## config.mk

```make
export PLATFORM = ihp-sg13g2
export DESIGN_NAME = r4_lmc_core_flat
export DESIGN_NICKNAME = d
export VERILOG_FILES = /design/src/rtl/r4_lmc_core_if.sv /design/src/rtl/r4_lmc_core.sv /design/src/flat_wrapper.sv
export SDC_FILE = /design/constraint.sdc
export NUM_CORES = 1
export LEC_CHECK = 0
export ABC_CLOCK_PERIOD_IN_PS = 2800
export BUFFER_PORTS_ARGS = -buffer_cell sg13g2_buf_2
export CAP_MARGIN = 20
export CORE_ASPECT_RATIO = 0.75
export CORE_UTILIZATION = 45
export DETAILED_ROUTE_END_ITERATION = 6
export GPL_TIMING_DRIVEN = 0
export HOLD_SLACK_MARGIN = 0.08
export PLACE_DENSITY = 0.68
export SETUP_SLACK_MARGIN = 0.05
export SKIP_CTS_REPAIR_TIMING = 1
export SYNTH_ARGS = -nofsm -noshare
export SYNTH_HDL_FRONTEND = slang
export SYNTH_SLANG_ARGS = --single-unit
```

## constraint.sdc

```tcl
create_clock -name timer555 -period 2.8 [get_ports timer555]
set_clock_uncertainty 0.15 [all_clocks]
set_input_delay 0.14 -clock timer555 [delete_from_list [all_inputs] [get_ports timer555]]
set_output_delay 0.14 -clock timer555 [all_outputs]
set_load 0.02 [all_outputs]
```

## src/rtl/r4_lmc_core_if.sv

```systemverilog
// rtl/r4_lmc_core_if.sv - front-panel bus between the panel controls and r4_lmc_core
// The panel drives buttons, switches and data_in; the core returns its state and flags.
interface r4_lmc_core_if #(
  parameter int ADDR_WIDTH = 2,
  parameter int DATA_WIDTH = 4
);
  logic                  JMP;
  logic                  Z_JMP;
  logic                  PZ_JMP;
  logic                  Output_button;
  logic                  Acc_button;
  logic                  RAM_button;
  logic [1:0]            MUX_switch;
  logic [DATA_WIDTH-1:0] data_in;
  logic                  Z_flag;
  logic                  PZ_flag;
  logic [DATA_WIDTH-1:0] data_out;
  logic [DATA_WIDTH-1:0] Acc;
  logic [ADDR_WIDTH-1:0] counter;
  logic [DATA_WIDTH-1:0] RAM_out;

  modport master (
    output JMP, Z_JMP, PZ_JMP, Output_button, Acc_button, RAM_button,
    output MUX_switch, data_in,
    input  Z_flag, PZ_flag, data_out, Acc, counter, RAM_out
  );

  modport slave (
    input  JMP, Z_JMP, PZ_JMP, Output_button, Acc_button, RAM_button,
    input  MUX_switch, data_in,
    output Z_flag, PZ_flag, data_out, Acc, counter, RAM_out
  );
endinterface

```

## src/rtl/r4_lmc_core.sv

```systemverilog
// rtl/r4_lmc_core.sv - 4-bit Little-Man-style accumulator machine with 2-bit PC and 4-word RAM
// Define R4_SUB_EN to build the Acc - RAM_out path on MUX_switch=11; otherwise 11 aliases the adder.
module r4_lmc_core #(
  parameter int ADDR_WIDTH = 2,
  parameter int DATA_WIDTH = 4
) (
  input  logic         timer555,
  input  logic         reset,
  r4_lmc_core_if.slave bus
);
  localparam int DEPTH = 1 << ADDR_WIDTH;

  logic [ADDR_WIDTH-1:0] counter_q, counter_d;
  logic [DATA_WIDTH-1:0] acc_q, acc_d;
  logic [DATA_WIDTH-1:0] out_q, out_d;
  logic [DATA_WIDTH-1:0] mem_q [DEPTH];

  logic [DATA_WIDTH-1:0] ram_rd;
  logic [DATA_WIDTH-1:0] sum;
  logic                  z_flag;
  logic                  pz_flag;
  logic                  jump_taken;

  assign ram_rd     = mem_q[counter_q];
  assign z_flag     = (acc_q == '0);
  assign pz_flag    = ~acc_q[DATA_WIDTH-1];
  assign sum        = acc_q + ram_rd;
  // Flags are taken from the pre-edge accumulator, so a conditional jump never sees its own load.
  assign jump_taken = bus.JMP | (bus.Z_JMP & z_flag) | (bus.PZ_JMP & pz_flag);

`ifdef R4_SUB_EN
  logic [DATA_WIDTH-1:0] diff;
  assign diff = acc_q - ram_rd;
`endif

  always_comb begin
    counter_d = counter_q + ADDR_WIDTH'(1);
    if (jump_taken) begin
      counter_d = bus.data_in[ADDR_WIDTH-1:0];
    end
  end

  always_comb begin
    acc_d = acc_q;
    if (bus.Acc_button) begin
      case (bus.MUX_switch)
        2'b00:   acc_d = bus.data_in;
        2'b01:   acc_d = ram_rd;
        2'b10:   acc_d = sum;
`ifdef R4_SUB_EN
        default: acc_d = diff;
`else
        default: acc_d = sum;
`endif
      endcase
    end
  end

  always_comb begin
    out_d = out_q;
    if (bus.Output_button) begin
      out_d = acc_q;
    end
  end

  always_ff @(posedge timer555 or posedge reset) begin
    if (reset) begin
      counter_q <= '0;
      acc_q     <= '0;
      out_q     <= '0;
    end else begin
      counter_q <= counter_d;
      acc_q     <= acc_d;
      out_q     <= out_d;
    end
  end

  // Write address and data are the pre-edge counter and accumulator, even when both change this edge.
  always_ff @(posedge timer555 or posedge reset) begin
    if (reset) begin
      for (int i = 0; i < DEPTH; i++) begin
        mem_q[i] <= '0;
      end
    end else if (bus.RAM_button) begin
      mem_q[counter_q] <= acc_q;
    end
  end

  assign bus.counter  = counter_q;
  assign bus.Acc      = acc_q;
  assign bus.data_out = out_q;
  assign bus.RAM_out  = ram_rd;
  assign bus.Z_flag   = z_flag;
  assign bus.PZ_flag  = pz_flag;
endmodule

```

## src/flat_wrapper.sv

```systemverilog
// flat-port wrapper written by rule: the top's interface ports become plain ports
module r4_lmc_core_flat 
#(
  parameter int ADDR_WIDTH = 2,
  parameter int DATA_WIDTH = 4
)
  (timer555, reset, bus_JMP, bus_Z_JMP, bus_PZ_JMP, bus_Output_button, bus_Acc_button, bus_RAM_button, bus_MUX_switch, bus_data_in, bus_Z_flag, bus_PZ_flag, bus_data_out, bus_Acc, bus_counter, bus_RAM_out);
  r4_lmc_core_if #(.ADDR_WIDTH(ADDR_WIDTH), .DATA_WIDTH(DATA_WIDTH)) bus_i ();
  input  logic timer555;
  input  logic reset;
  input wire logic [$bits(bus_i.JMP)-1:0] bus_JMP;
  input wire logic [$bits(bus_i.Z_JMP)-1:0] bus_Z_JMP;
  input wire logic [$bits(bus_i.PZ_JMP)-1:0] bus_PZ_JMP;
  input wire logic [$bits(bus_i.Output_button)-1:0] bus_Output_button;
  input wire logic [$bits(bus_i.Acc_button)-1:0] bus_Acc_button;
  input wire logic [$bits(bus_i.RAM_button)-1:0] bus_RAM_button;
  input wire logic [$bits(bus_i.MUX_switch)-1:0] bus_MUX_switch;
  input wire logic [$bits(bus_i.data_in)-1:0] bus_data_in;
  output wire logic [$bits(bus_i.Z_flag)-1:0] bus_Z_flag;
  output wire logic [$bits(bus_i.PZ_flag)-1:0] bus_PZ_flag;
  output wire logic [$bits(bus_i.data_out)-1:0] bus_data_out;
  output wire logic [$bits(bus_i.Acc)-1:0] bus_Acc;
  output wire logic [$bits(bus_i.counter)-1:0] bus_counter;
  output wire logic [$bits(bus_i.RAM_out)-1:0] bus_RAM_out;
  assign bus_i.JMP = bus_JMP;
  assign bus_i.Z_JMP = bus_Z_JMP;
  assign bus_i.PZ_JMP = bus_PZ_JMP;
  assign bus_i.Output_button = bus_Output_button;
  assign bus_i.Acc_button = bus_Acc_button;
  assign bus_i.RAM_button = bus_RAM_button;
  assign bus_i.MUX_switch = bus_MUX_switch;
  assign bus_i.data_in = bus_data_in;
  assign bus_Z_flag = bus_i.Z_flag;
  assign bus_PZ_flag = bus_i.PZ_flag;
  assign bus_data_out = bus_i.data_out;
  assign bus_Acc = bus_i.Acc;
  assign bus_counter = bus_i.counter;
  assign bus_RAM_out = bus_i.RAM_out;
  r4_lmc_core #(.ADDR_WIDTH(ADDR_WIDTH), .DATA_WIDTH(DATA_WIDTH)) u_core (.timer555(timer555), .reset(reset), .bus(bus_i));
endmodule
```

Word level (Yosys, flattened, before mapping)
Cells that the tools add are included.
{"block": "word_totals", "elab_cells": 29, "reg_bits": 26, "in_bits": 14, "output_inout_bits": 16}
{"block": "op_classes", "magnitude_cmp": 2, "reduce_logical": 3, "add_sub_neg": 2, "eq_ne": 1, "bitwise_logic": 6, "muxes": 8}
{"operator": "16-bit bitwise mux", "count": 1}
{"operator": "4-bit 2-to-1 mux", "count": 3}
{"operator": "4-bit binary-select mux with 2-bit select", "count": 1}
{"operator": "4-bit demux with 2-bit select", "count": 1}
{"operator": "4-bit case mux with 2 select lines", "count": 1}
{"operator": "4-bit adder", "count": 1}
{"operator": "4-bit zero test", "count": 1}
{"operator": "3-bit >= comparator (second input constant)", "count": 1}
{"operator": "3-bit by 1-bit less-than comparator with 1-bit output (second input constant)", "count": 1}
{"operator": "2-bit inverter with 3-bit output", "count": 1}
{"operator": "2-bit by 1-bit adder with 2-bit output (second input constant)", "count": 1}
{"operator": "1-bit AND", "count": 2}
{"operator": "2-bit by 1-bit == test with 1-bit output (second input constant)", "count": 1}
{"operator": "2-bit zero test", "count": 1}
{"operator": "2-bit 2-to-1 mux", "count": 1}
{"operator": "1-bit bitwise OR", "count": 2}
{"operator": "1-bit logical AND", "count": 1}
{"operator": "1-bit inverter", "count": 1}

Depth between registers and ports, before layout
Gate-level depths: netlist (run 1).
{"block": "logic_depth", "depth_word": 6, "mapped_depth": 6, "mapped_depth_nobuf": 5}

Worst setup path before layout (run 1)
No wires, ideal clock.
{"block": "synth_path", "kind": "reg2reg", "startpoint": "register u_core.counter_q[1], in the netlist u_core.bus.counter[1]", "endpoint": "register u_core.acc_q[3], in the netlist u_core.bus.Acc[3]", "setup_ps": 120, "period_less_slack_ps": 1422, "path_stages_with_launch": 7, "slack_ps": 1378, "arrival_ps": 1153, "t_required_ps": 2530, "n_path_buf": 1, "cell_sequence": "dfrbpq_1 buf_16 mux4_1 a21oi_2 nor4_2 mux2_1 nand3_1"}
{"block": "synth_via", "elab_chain_len": 6}
{"element": "start: declaration", "line": "r4_lmc_core.sv:13", "source": "logic [ADDR_WIDTH-1:0] counter_q, counter_d;"}
{"element": "start signal: assignment", "line": "r4_lmc_core.sv:72", "source": "counter_q <= counter_d;"}
{"element": "2-bit inverter with 3-bit output (not written as such)", "line": "r4_lmc_core.sv:24", "source": "assign ram_rd = mem_q[counter_q];"}
{"element": "4-bit binary-select mux with 2-bit select", "line": "r4_lmc_core.sv:24"}
{"element": "4-bit 2-to-1 mux (not written as such) (2 in series)", "line": "r4_lmc_core.sv:24"}
{"element": "via bus_RAM_out[0]", "line": "flat_wrapper.sv:24", "source": "output wire logic [$bits(bus_i.RAM_out)-1:0] bus_RAM_out;"}
{"element": "4-bit adder", "line": "r4_lmc_core.sv:27", "source": "assign sum = acc_q + ram_rd;"}
{"element": "4-bit case mux with 2 select lines", "line": "r4_lmc_core.sv:46", "source": "case (bus.MUX_switch)"}
{"element": "end signal: assignment", "line": "r4_lmc_core.sv:69", "source": "acc_q <= '0;"}
{"element": "end signal: assignment", "line": "r4_lmc_core.sv:73", "source": "acc_q <= acc_d;"}
{"element": "end: declaration", "line": "r4_lmc_core.sv:14", "source": "logic [DATA_WIDTH-1:0] acc_q, acc_d;"}
The timed path passes the listed nets, and every way through them passes these cells. The select of a mux whose other input is x is not followed.
A chain may end at the register's enable or synchronous reset.

Worst setup path in the final report (run 1)
{"block": "layout_path", "startpoint": "register u_core.counter_q[1], in the netlist u_core.bus.counter[1]", "endpoint": "register u_core.acc_q[3], in the netlist u_core.bus.Acc[3]"}
{"block": "layout_via", "elab_chain_len": 6}
{"element": "2-bit inverter with 3-bit output (not written as such) *", "line": "r4_lmc_core.sv:24"}
{"element": "4-bit binary-select mux with 2-bit select *", "line": "r4_lmc_core.sv:24"}
{"element": "4-bit 2-to-1 mux (not written as such) * (2 in series)", "line": "r4_lmc_core.sv:24"}
{"element": "4-bit adder", "line": "r4_lmc_core.sv:27"}
{"element": "4-bit case mux with 2 select lines *", "line": "r4_lmc_core.sv:46"}
Every way passes the cells marked *; elsewhere a longest branch is shown, timed or not. The select of a mux whose other input is x is not followed.

==> impl_metrics.csv, run 1 <==
group,metric,value,unit
clock_tree,cts-root-buf,"buf_4",
clock_tree,clk_latency,0.20,ns
sta,fanout_violations,0,
synthesis,ys.flop_type,"dfrbpq_1",
sta,finalMaxSlewViolations,0,
layout,multi_input_area,1109,µm²
grt,antenna_found_initial,0,
sta,finalCritPeriodShare,0.6125,
setup_path,setup.worst_path.start,"u_core.bus.counter[1]$_DFF_PP0_",
floorplanning,start_util,0.4851,
sta,finalSetupTns,0,ns
sta,rsz0062_at_grt,"no",
drt,via_per_inst,6.528,
clock_tree,cts_buffers,5,
synthesis,synth_seq_area_share,0.5025,
floorplanning,die-width,121.7,µm
drt,wl_per_cell,30.40,µm
setup_path,cp-end-kind,"register",
placed_design,dp.final_hpwl,4.210,mm
clock_tree,path_clk_slew,0.05,ns
synthesis,synth_top_cell_by_area,"dfrbpq_1",
placed_design,port-buffer-count,29,
layout,register_area,1274,µm²
drt,wirelength,5.412,mm
sta,finalSetupViolations,0,
drt,metal2_length,2.727,mm
setup_path,cp-endpoint,"u_core.bus.Acc[3]$_DFFE_PP0P_",
setup_path,cp.depth,7,
sta,hold_viol_final,0,
synthesis,synth_top_area_share,0.5025,
sta,fmax,0.5831,GHz
setup_path,crit_arrival,1.65,ns
layout,final_cells,178,
sta,finalCriticalPeriod,1.715,ns
grt,grt_use_total,0.06330,
setup_path,critPathKind,"reg2reg",
pwr,leakage,156.6,nW
grt,grt_pass1_vias,1213,
setup_path,path_delay_family,"multiplexers",
clock_tree,cts_tree,"built",
worst_hold_path,hp-class,"in2reg",
placed_design,gp_congestion,0.5014,
setup_path,worst_path_largest_cell_delay,0.34,ns
setup_path,setup.worst_path.start_class,"register",
layout,diodes,0,
floorplanning,coreArea,5225,µm²
layout,layout-drive-gt1-share,0.2247,
setup_path,r2r_cells,7,
pwr,power.total,1.606,mW
setup_path,crit_chain,"buf_16, buf_1, mux4_1, a21oi_1, nor4_2, mux2_1, nand3_1",
floorplanning,num_rows,16,
synthesis,syn-cell-area,2535,µm²
drt,drc,0,
setup_path,worstReg2RegStart,"u_core.bus.counter[1]$_DFF_PP0_",
synthesis,synth_area_per_cell,20.28,µm²
synthesis,ys_top_cells_by_area,"dfrbpq_1 50%, mux2_1 14%, mux4_1 6.0%, o21ai_1 2.9%, nand2_1 2.3%",
drt,detail_route.first_pass.iterations,4,
setup_path,regToRegSetupSlack,1.09,ns
floorplanning,dieArea,12170,µm²
run,maxCapViolCount,0,
setup_path,worst-endpoint-required,2.74,ns
pwr,cellPowerDensity,524.9,nW/µm²
grt,grt_start_max_net_pins,9,
drt,vias,1162,
synthesis,yosys_warnings,1,
layout,finalNetCount,192,
clock_tree,cts.sinks,26,
drt,ant_nets,0,
layout,utilization,0.5854,
clock_tree,cts_max_level,2,
run_status,status,"completed",
grt,grt_overflow,0,
floorplanning,ios,30,
synthesis,synth.lib_cells_used.distinct,30,
pwr,ir_drop,0.004290,V
drt,drt_iter0_markers,80,
floorplanning,taps,0,
setup_path,slowest_stage,"mux4_1",
layout,syn2layout_area_growth,20.69,%
drt,dr_wl_metal4,208,µm
setup_path,worst-path-buf-inv,2,
placed_design,numPlacedInstances,165,
synthesis,synth_nets,139,
floorplanning,die_h,100.0,µm
synthesis,synthCells,125,
synthesis,synth_seq_cells,26,
sta,tightest_slew,0.3892,ns
layout,fill_cells,269,
setup_path,r2r-end,"u_core.bus.Acc[3]$_DFFE_PP0P_",
drt,wl_metal3,2.476,mm
clock_tree,cts_buffer_depth,2,
sta,slew-limit-headroom,0.8448,
setup_path,cp_max_fo,8,
grt,grt_first_pass_wirelength,8.272,mm
-- Yosys cell counts (2+ instances only) --
master	instances
dfrbpq_1	26
mux2_1	19
nand2_1	8
o21ai_1	8
inv_1	7
nor2_1	7
nand3_1	6
a21oi_1	5
a22oi_1	5
buf_1	5
mux4_1	4
a21o_1	3
and2_1	2
and3_1	2
nand3b_1	2
nand4_1	2
-- area by class of cell --
| cell class | instances | area share |
|---|---|---|
| Buffer | 8 | 0.03737 |
| Multi-Input combinational cell | 84 | 0.3624 |
| Sequential cell | 26 | 0.4164 |
| Inverter | 7 | 0.01246 |
| Clock inverter | 2 | 0.003559 |
| Timing Repair Buffer | 46 | 0.1441 |
| Clock buffer | 5 | 0.02372 |
-- placed cells by master, fill, tap and decap left out --
cell type / synthesis / layout
dlygate4sd3_1: 0 / 6
nand3b_1: 2 / 2
a21oi_1: 5 / 5
buf_2: 1 / 30
nand3_1: 6 / 6
nor2_1: 7 / 7
xnor2_1: 1 / 1
nand2_1: 8 / 8
a21o_1: 3 / 3
nand2b_1: 1 / 1
inv_1: 7 / 9
mux2_2: 1 / 1
nand4_1: 2 / 2
or4_1: 1 / 1
and3_1: 2 / 2
mux2_1: 19 / 19
nor3_1: 1 / 1
nor2b_1: 1 / 1
and2_1: 2 / 2
a21oi_2: 1 / 1
dfrbpq_1: 26 / 26
o21ai_1: 8 / 8
mux4_1: 4 / 4
buf_8: 1 / 1
a221oi_1: 1 / 1
nor4_1: 1 / 1
buf_4: 0 / 5
a22oi_1: 5 / 5
or2_1: 1 / 1
nor4_2: 1 / 1
buf_16: 1 / 1
buf_1: 5 / 16
-- report_power, final --
group,switching (mW),internal [mW]
Combinational,0.351,0.303
Clock,0.0833,0.0683
Sequential,0.0656,0.734
-- worst min path at each step --
stage | from | endpoint | slack, ns | depth (start not counted)
after global placement | u_core.mem_q[1]$_DFFE_PP0P_ | u_core.mem_q[1]$_DFFE_PP0P_ | 0.12 | 2
after floorplan | bus_Acc_button | u_core.bus.Acc[1]$_DFFE_PP0P_ | 0.06 | 1
after detailed placement | u_core.mem_q[3]$_DFFE_PP0P_ | u_core.mem_q[3]$_DFFE_PP0P_ | 0.13 | 2
after CTS | bus_Acc_button | u_core.bus.Acc[1]$_DFFE_PP0P_ | -0.03 | 2
after global routing | bus_Z_JMP | u_core.bus.counter[1]$_DFF_PP0_ | 0.09 | 3
final | bus_Z_JMP | u_core.bus.counter[1]$_DFF_PP0_ | 0.08 | 3
-- metal layers --
metal   GRT usage  part of all wire  vias to the layer above
Metal1          -                 -                      580
Metal5          0                 0                        -
Metal2     0.1568              0.50                      537
Metal4   0.003581             0.038                        0
Metal3     0.1003              0.46                       45
-- per-stage QoR --
| stage | hold slack [ns] | worst slack, ns | area [µm²] |
|---|---|---|---|
| after global routing | 0.08821 | 1.011 | 3059 |
| after floorplan | 0.05890 | 1.378 | 2535 |
| after CTS | -0.02876 | 1.116 | 2961 |
| after detailed placement | 0.1304 | 1.133 | 2878 |
| after global placement | 0.1229 | 1.402 | 2798 |
| final | 0.07520 | 1.085 | 3059 |
-- worst min-delay path, cell delays in order --
cell      delay (ns)
buf_2           0.05
a221oi_1        0.11
a21oi_1         0.07
-- sequential cells by signal, summed over array words and instances (netlist names) --
| name | count |
|---|---|
| u_core.bus.Acc | 4 |
| u_core.mem_q | 16 |
| u_core.bus.data_out | 4 |
| u_core.bus.counter | 2 |
-- kinds of logic after synthesis --
kind of cell,after synthesis,share of synthesized area
compound gates,23,0.09442
xor+xnor,1,0.005727
buf+inv,15,0.06013
flops,26,0.5025
mux,24,0.2040
simple gates,36,0.1332
Note: power is estimated with default switching activity, not from simulation.
==> inputs of run 2 (changes only) <==
- ABC_CLOCK_PERIOD_IN_PS: 2800 -> 1790
- clock period: 2.8 -> 1.79 ns (I/O delays scaled with it)
==> impl_metrics.csv, run 2 (same netlist as run 1, synthesis figures left out) <==
group,metric,value,unit
run_status,status,"completed",
setup_path,critPathKind,"reg2reg",
clock_tree,cts_tree,"built",
floorplanning,num_rows,16,
sta,hold_viol_final,0,
floorplanning,taps,0,
pwr,leakage,154.9,nW
drt,via_per_inst,6.503,
floorplanning,die_h,100.0,µm
drt,wirelength,5.419,mm
grt,grt_use_total,0.06330,
sta,rsz0062_at_grt,"no",
sta,tightest_slew,0.3887,ns
clock_tree,cts_max_level,2,
sta,slew-limit-headroom,0.8450,
drt,drt_iter0_markers,61,
layout,layout-drive-gt1-share,0.2210,
floorplanning,coreArea,5225,µm²
setup_path,cp_max_fo,8,
clock_tree,path_clk_slew,0.05,ns
clock_tree,cts.sinks,26,
pwr,cellPowerDensity,817.2,nW/µm²
floorplanning,die-width,121.7,µm
layout,final_cells,181,
sta,holdWs,0.08627,ns
drt,detail_route.first_pass.iterations,4,
drt,vias,1177,
sta,finalSetupViolations,0,
placed_design,place_ws,0.1233,ns
placed_design,numPlacedInstances,165,
pwr,ir_drop,0.006529,V
clock_tree,cts-root-buf,"buf_4",
drt,drc,0,
layout,diodes,0,
placed_design,port-buffer-count,29,
clock_tree,cts_buffer_depth,2,
grt,grt_start_max_net_pins,9,
placed_design,gp_congestion,0.5014,
layout,largest_register_ffs,16,
drt,wl_per_cell,29.94,µm
clock_tree,clk_latency,0.20,ns
setup_path,setup.worst_path.start_class,"register",
layout,largest_register,"u_core.mem_q",
layout,final_cell_mix,"30 x buf_2, 26 x dfrbpq_1, 19 x mux2_1",
sta,finalCritPeriodShare,0.9413,
sta,fanout_violations,0,
worst_hold_path,hp-class,"in2reg",
grt,antenna_found_initial,0,
floorplanning,start_util,0.4851,
layout,finalNetCount,195,
sta,finalSetupTns,0,ns
setup_path,crit_arrival,1.62,ns
grt,grt_overflow,0,
clock_tree,cts_buffers,5,
grt,grt_pass1_vias,1213,
sta,worst_slack,0.1051,ns
drt,wl_metal3,2.433,mm
layout,final_common_cell,"buf_2",
setup_path,worst-endpoint-required,1.72,ns
sta,finalMaxSlewViolations,0,
drt,dr_wl_metal4,230,µm
layout,utilization,0.5913,
setup_path,cp-end-kind,"register",
placed_design,dp.final_hpwl,4.210,mm
floorplanning,ios,30,
run,maxCapViolCount,0,
sta,finalCriticalPeriod,1.685,ns
drt,ant_nets,0,
drt,metal2_length,2.755,mm
sta,fmax,0.5935,GHz
grt,grt_first_pass_wirelength,8.272,mm
layout,syn2layout_area_growth,21.90,%
floorplanning,dieArea,12170,µm²
## run 2: changes by cell type in the layout (fill, tap and decap cells not counted)
cell / delta
dlygate4sd3_1: +1
buf_1: +2
## run 2: cell type report
cell class | count | area (µm²)
fillers | 268 | 2136
clock inverters | 2 | 10.89
plain buffers | 8 | 114.3
repair buffers | 49 | 471.7
multi-input cells | 84 | 1109
inverters | 7 | 38.10
flip-flops and latches | 26 | 1274
clock buffers | 5 | 72.58
## run 2: where the power goes
group | switching [mW] | internal, mW
Clock | 0.129 | 0.107
Sequential | 0.104 | 1.15
Combinational | 0.552 | 0.485
## run 2: critical path: stages (launching register included)
cell and delay [ns]:
dfrbpq_1 0.21, buf_8 0.08, buf_1 0.24, mux4_1 0.33, nand3_1 0.20, a22oi_1 0.15, a21o_1 0.14, nand3_1 0.07
## run 2: layer usage
metal / track usage / share of wire / vias to the layer above
Metal3: 0.1003 / 0.45 / 47
Metal5: 0 / 0 / -
Metal2: 0.1568 / 0.51 / 542
Metal1: - / - / 588
Metal4: 0.003581 / 0.042 / 0
## run 2: final timing paths
check	start	to	slack [ns]	cells after the start
max	u_core.bus.counter[0]$_DFF_PP0_	u_core.bus.Acc[2]$_DFFE_PP0P_	0.11	7
min	bus_MUX_switch[1]	u_core.bus.Acc[3]$_DFFE_PP0P_	0.09	4
max reg2reg	u_core.bus.counter[0]$_DFF_PP0_	u_core.bus.Acc[2]$_DFFE_PP0P_	0.11	7
min reg2reg	u_core.mem_q[3]$_DFFE_PP0P_	u_core.mem_q[3]$_DFFE_PP0P_	0.15	2
max in group asynchronous	reset	u_core.mem_q[12]$_DFFE_PP0P_	0.81	5
min in group asynchronous	reset	u_core.bus.counter[0]$_DFF_PP0_	0.11	3
## run 2: through the flow
step	total power [mW]	cell area (µm²)
after floorplan	1.914	2535
after detailed placement	2.262	2878
after global placement	2.180	2798
after CTS	2.499	2961
after global routing	2.651	3090
final	2.525	3090
==> inputs of run 3 (changes only) <==
- REMOVE_ABC_BUFFERS: not set -> 1
- SLEW_MARGIN: not set -> 5
==> impl_metrics.csv, run 3 (same netlist as run 1, synthesis figures left out) <==
group,metric,value,unit
drt,ant_nets,0,
setup_path,cp_max_fo,8,
sta,fmax,0.6293,GHz
setup_path,critPathKind,"reg2reg",
setup_path,crit_arrival,1.52,ns
setup_path,setup.worst_path.start,"u_core.bus.counter[1]$_DFF_PP0_",
drt,vias,1128,
setup_path,worstReg2RegStart,"u_core.bus.counter[1]$_DFF_PP0_",
pwr,ir_drop,0.004323,V
pwr,swShare,0.3054,
floorplanning,taps,0,
pwr,leakage,164.0,nW
sta,finalSetupViolations,0,
sta,finalMaxSlewViolations,0,
worst_hold_path,hp-class,"in2reg",
sta,finalCritPeriodShare,0.8877,
floorplanning,coreArea,5225,µm²
clock_tree,cts_max_level,2,
sta,rsz0062_at_grt,"no",
sta,fanout_violations,0,
drt,wl_per_cell,28.61,µm
worst_hold_path,hp-start,"bus_RAM_button",
setup_path,worst_path_largest_cell_delay,0.35,ns
floorplanning,dieArea,12170,µm²
drt,detail_route.first_pass.iterations,4,
clock_tree,cts_buffer_depth,2,
setup_path,worst-endpoint-required,1.72,ns
grt,grt_pass1_vias,1130,
layout,layout-drive-gt1-share,0.2126,
drt,via_per_inst,6.483,
drt,drt_iter0_markers,82,
layout,largest_register,"u_core.mem_q",
layout,diodes,0,
pwr,power.total,2.432,mW
layout,finalNetCount,188,
floorplanning,ios,30,
grt,grt_start_max_net_pins,9,
pwr,seqPwrFrac,0.507,
pwr,cellPowerDensity,812.9,nW/µm²
pwr,netSwitchingPower,0.7427,mW
setup_path,worst-path-buf-inv,1,
setup_path,setup.worst_path.start_class,"register",
layout,largest_register_ffs,16,
grt,grt_first_pass_wirelength,7.538,mm
setup_path,path_delay_family,"multiplexers",
sta,slew-limit-headroom,0.8260,
setup_path,cp-end-kind,"register",
setup_path,crit_chain,"buf_1, mux4_1, a21oi_2, or4_1, a21o_1, nand3_1",
drt,wirelength,4.979,mm
setup_path,slowest_stage,"mux4_1",
run,maxCapViolCount,0,
grt,grt_overflow,0,
pwr,pwr-share-clk,0.095,
clock_tree,cts_buffers,5,
drt,drc,0,
pwr,p_int,1.689,mW
floorplanning,start_util,0.4851,
floorplanning,die_h,100.0,µm
sta,finalCriticalPeriod,1.589,ns
placed_design,dp.final_hpwl,3.787,mm
grt,antenna_found_initial,0,
pwr,power_frac_comb,0.397,
clock_tree,cts.sinks,26,
clock_tree,cts-root-buf,"buf_4",
placed_design,port-buffer-count,29,
floorplanning,num_rows,16,
grt,grt_use_total,0.05684,
clock_tree,clk_latency,0.19,ns
sta,finalSetupTns,0,ns
clock_tree,cts_tree,"built",
run_status,status,"completed",
sta,tightest_slew,0.4362,ns
sta,hold_viol_final,0,
layout,final_common_cell,"buf_2",
placed_design,gp_congestion,0.4532,
layout,final_cell_mix,"29 x buf_2, 26 x dfrbpq_1, 19 x mux2_1",
floorplanning,die-width,121.7,µm
layout,syn2layout_area_growth,18.04,%
clock_tree,path_clk_slew,0.05,ns
-- run 3: changes by cell type in the layout (fill, tap and decap cells not counted), sizes merged --
cell | before | now
buf | 55 | 47
dlygate4sd3 | 7 | 8
-- run 3: worst reg2reg max path, stage delays in order (launching register included) --
cell	delay [ns]
dfrbpq_1	0.20
buf_1	0.22
mux4_1	0.36
a21oi_2	0.14
or4_1	0.25
a21o_1	0.12
nand3_1	0.04
-- run 3: metal layers --
layer	share of wire	vias to the layer above	wire (µm)	track usage
Metal2	0.52	515	2600	0.1464
Metal4	0.032	0	158	0
Metal3	0.45	36	2220	0.08819
Metal5	0	-	0	0
Metal1	-	577	-	-
-- run 3: power groups by stage --
stage	clock, mW	sequential [mW]	combinational, mW
CTS	0.235	1.23	0.956
global placement	0	1.33	0.807
floorplan	0	1.33	0.534
global route	0.254	1.25	1.05
finish	0.231	1.23	0.967
detailed placement	0	1.25	0.948
-- run 3: worst paths after layout --
path	to	slack, ns	depth (start not counted)
min	u_core.mem_q[2]$_DFFE_PP0P_	0.07	3
min reg2reg	u_core.mem_q[9]$_DFFE_PP0P_	0.14	2
max reg2reg	u_core.bus.Acc[2]$_DFFE_PP0P_	0.20	6
min in group asynchronous	u_core.bus.data_out[3]$_DFFE_PP0P_	0.11	3
max in group asynchronous	u_core.mem_q[5]$_DFFE_PP0P_	0.83	5
max	u_core.bus.Acc[2]$_DFFE_PP0P_	0.20	6
-- run 3: metrics by stage --
step,worst slack (ns),instances,hold WS (ns),utilization,instance area (µm²)
after floorplan,0.3518,117,0.008404,-,2420
after global placement,0.3356,146,0.1248,0.5135,2684
after detailed placement,0.2377,159,0.1308,0.5316,2778
after CTS,0.2203,166,-0.06716,0.5476,2861
after global routing,0.1104,174,0.08024,0.5726,2992
final,0.2010,174,0.06734,0.5726,2992
-- run 3: cell type report --
| class | instances | area (µm²) |
|---|---|---|
| Clock buffer | 5 | 72.58 |
| Clock inverter | 2 | 10.89 |
| Fill cell | 250 | 2234 |
| Inverter | 7 | 38.10 |
| Multi-Input combinational cell | 84 | 1109 |
| Sequential cell | 26 | 1274 |
| Timing Repair Buffer | 50 | 488.1 |
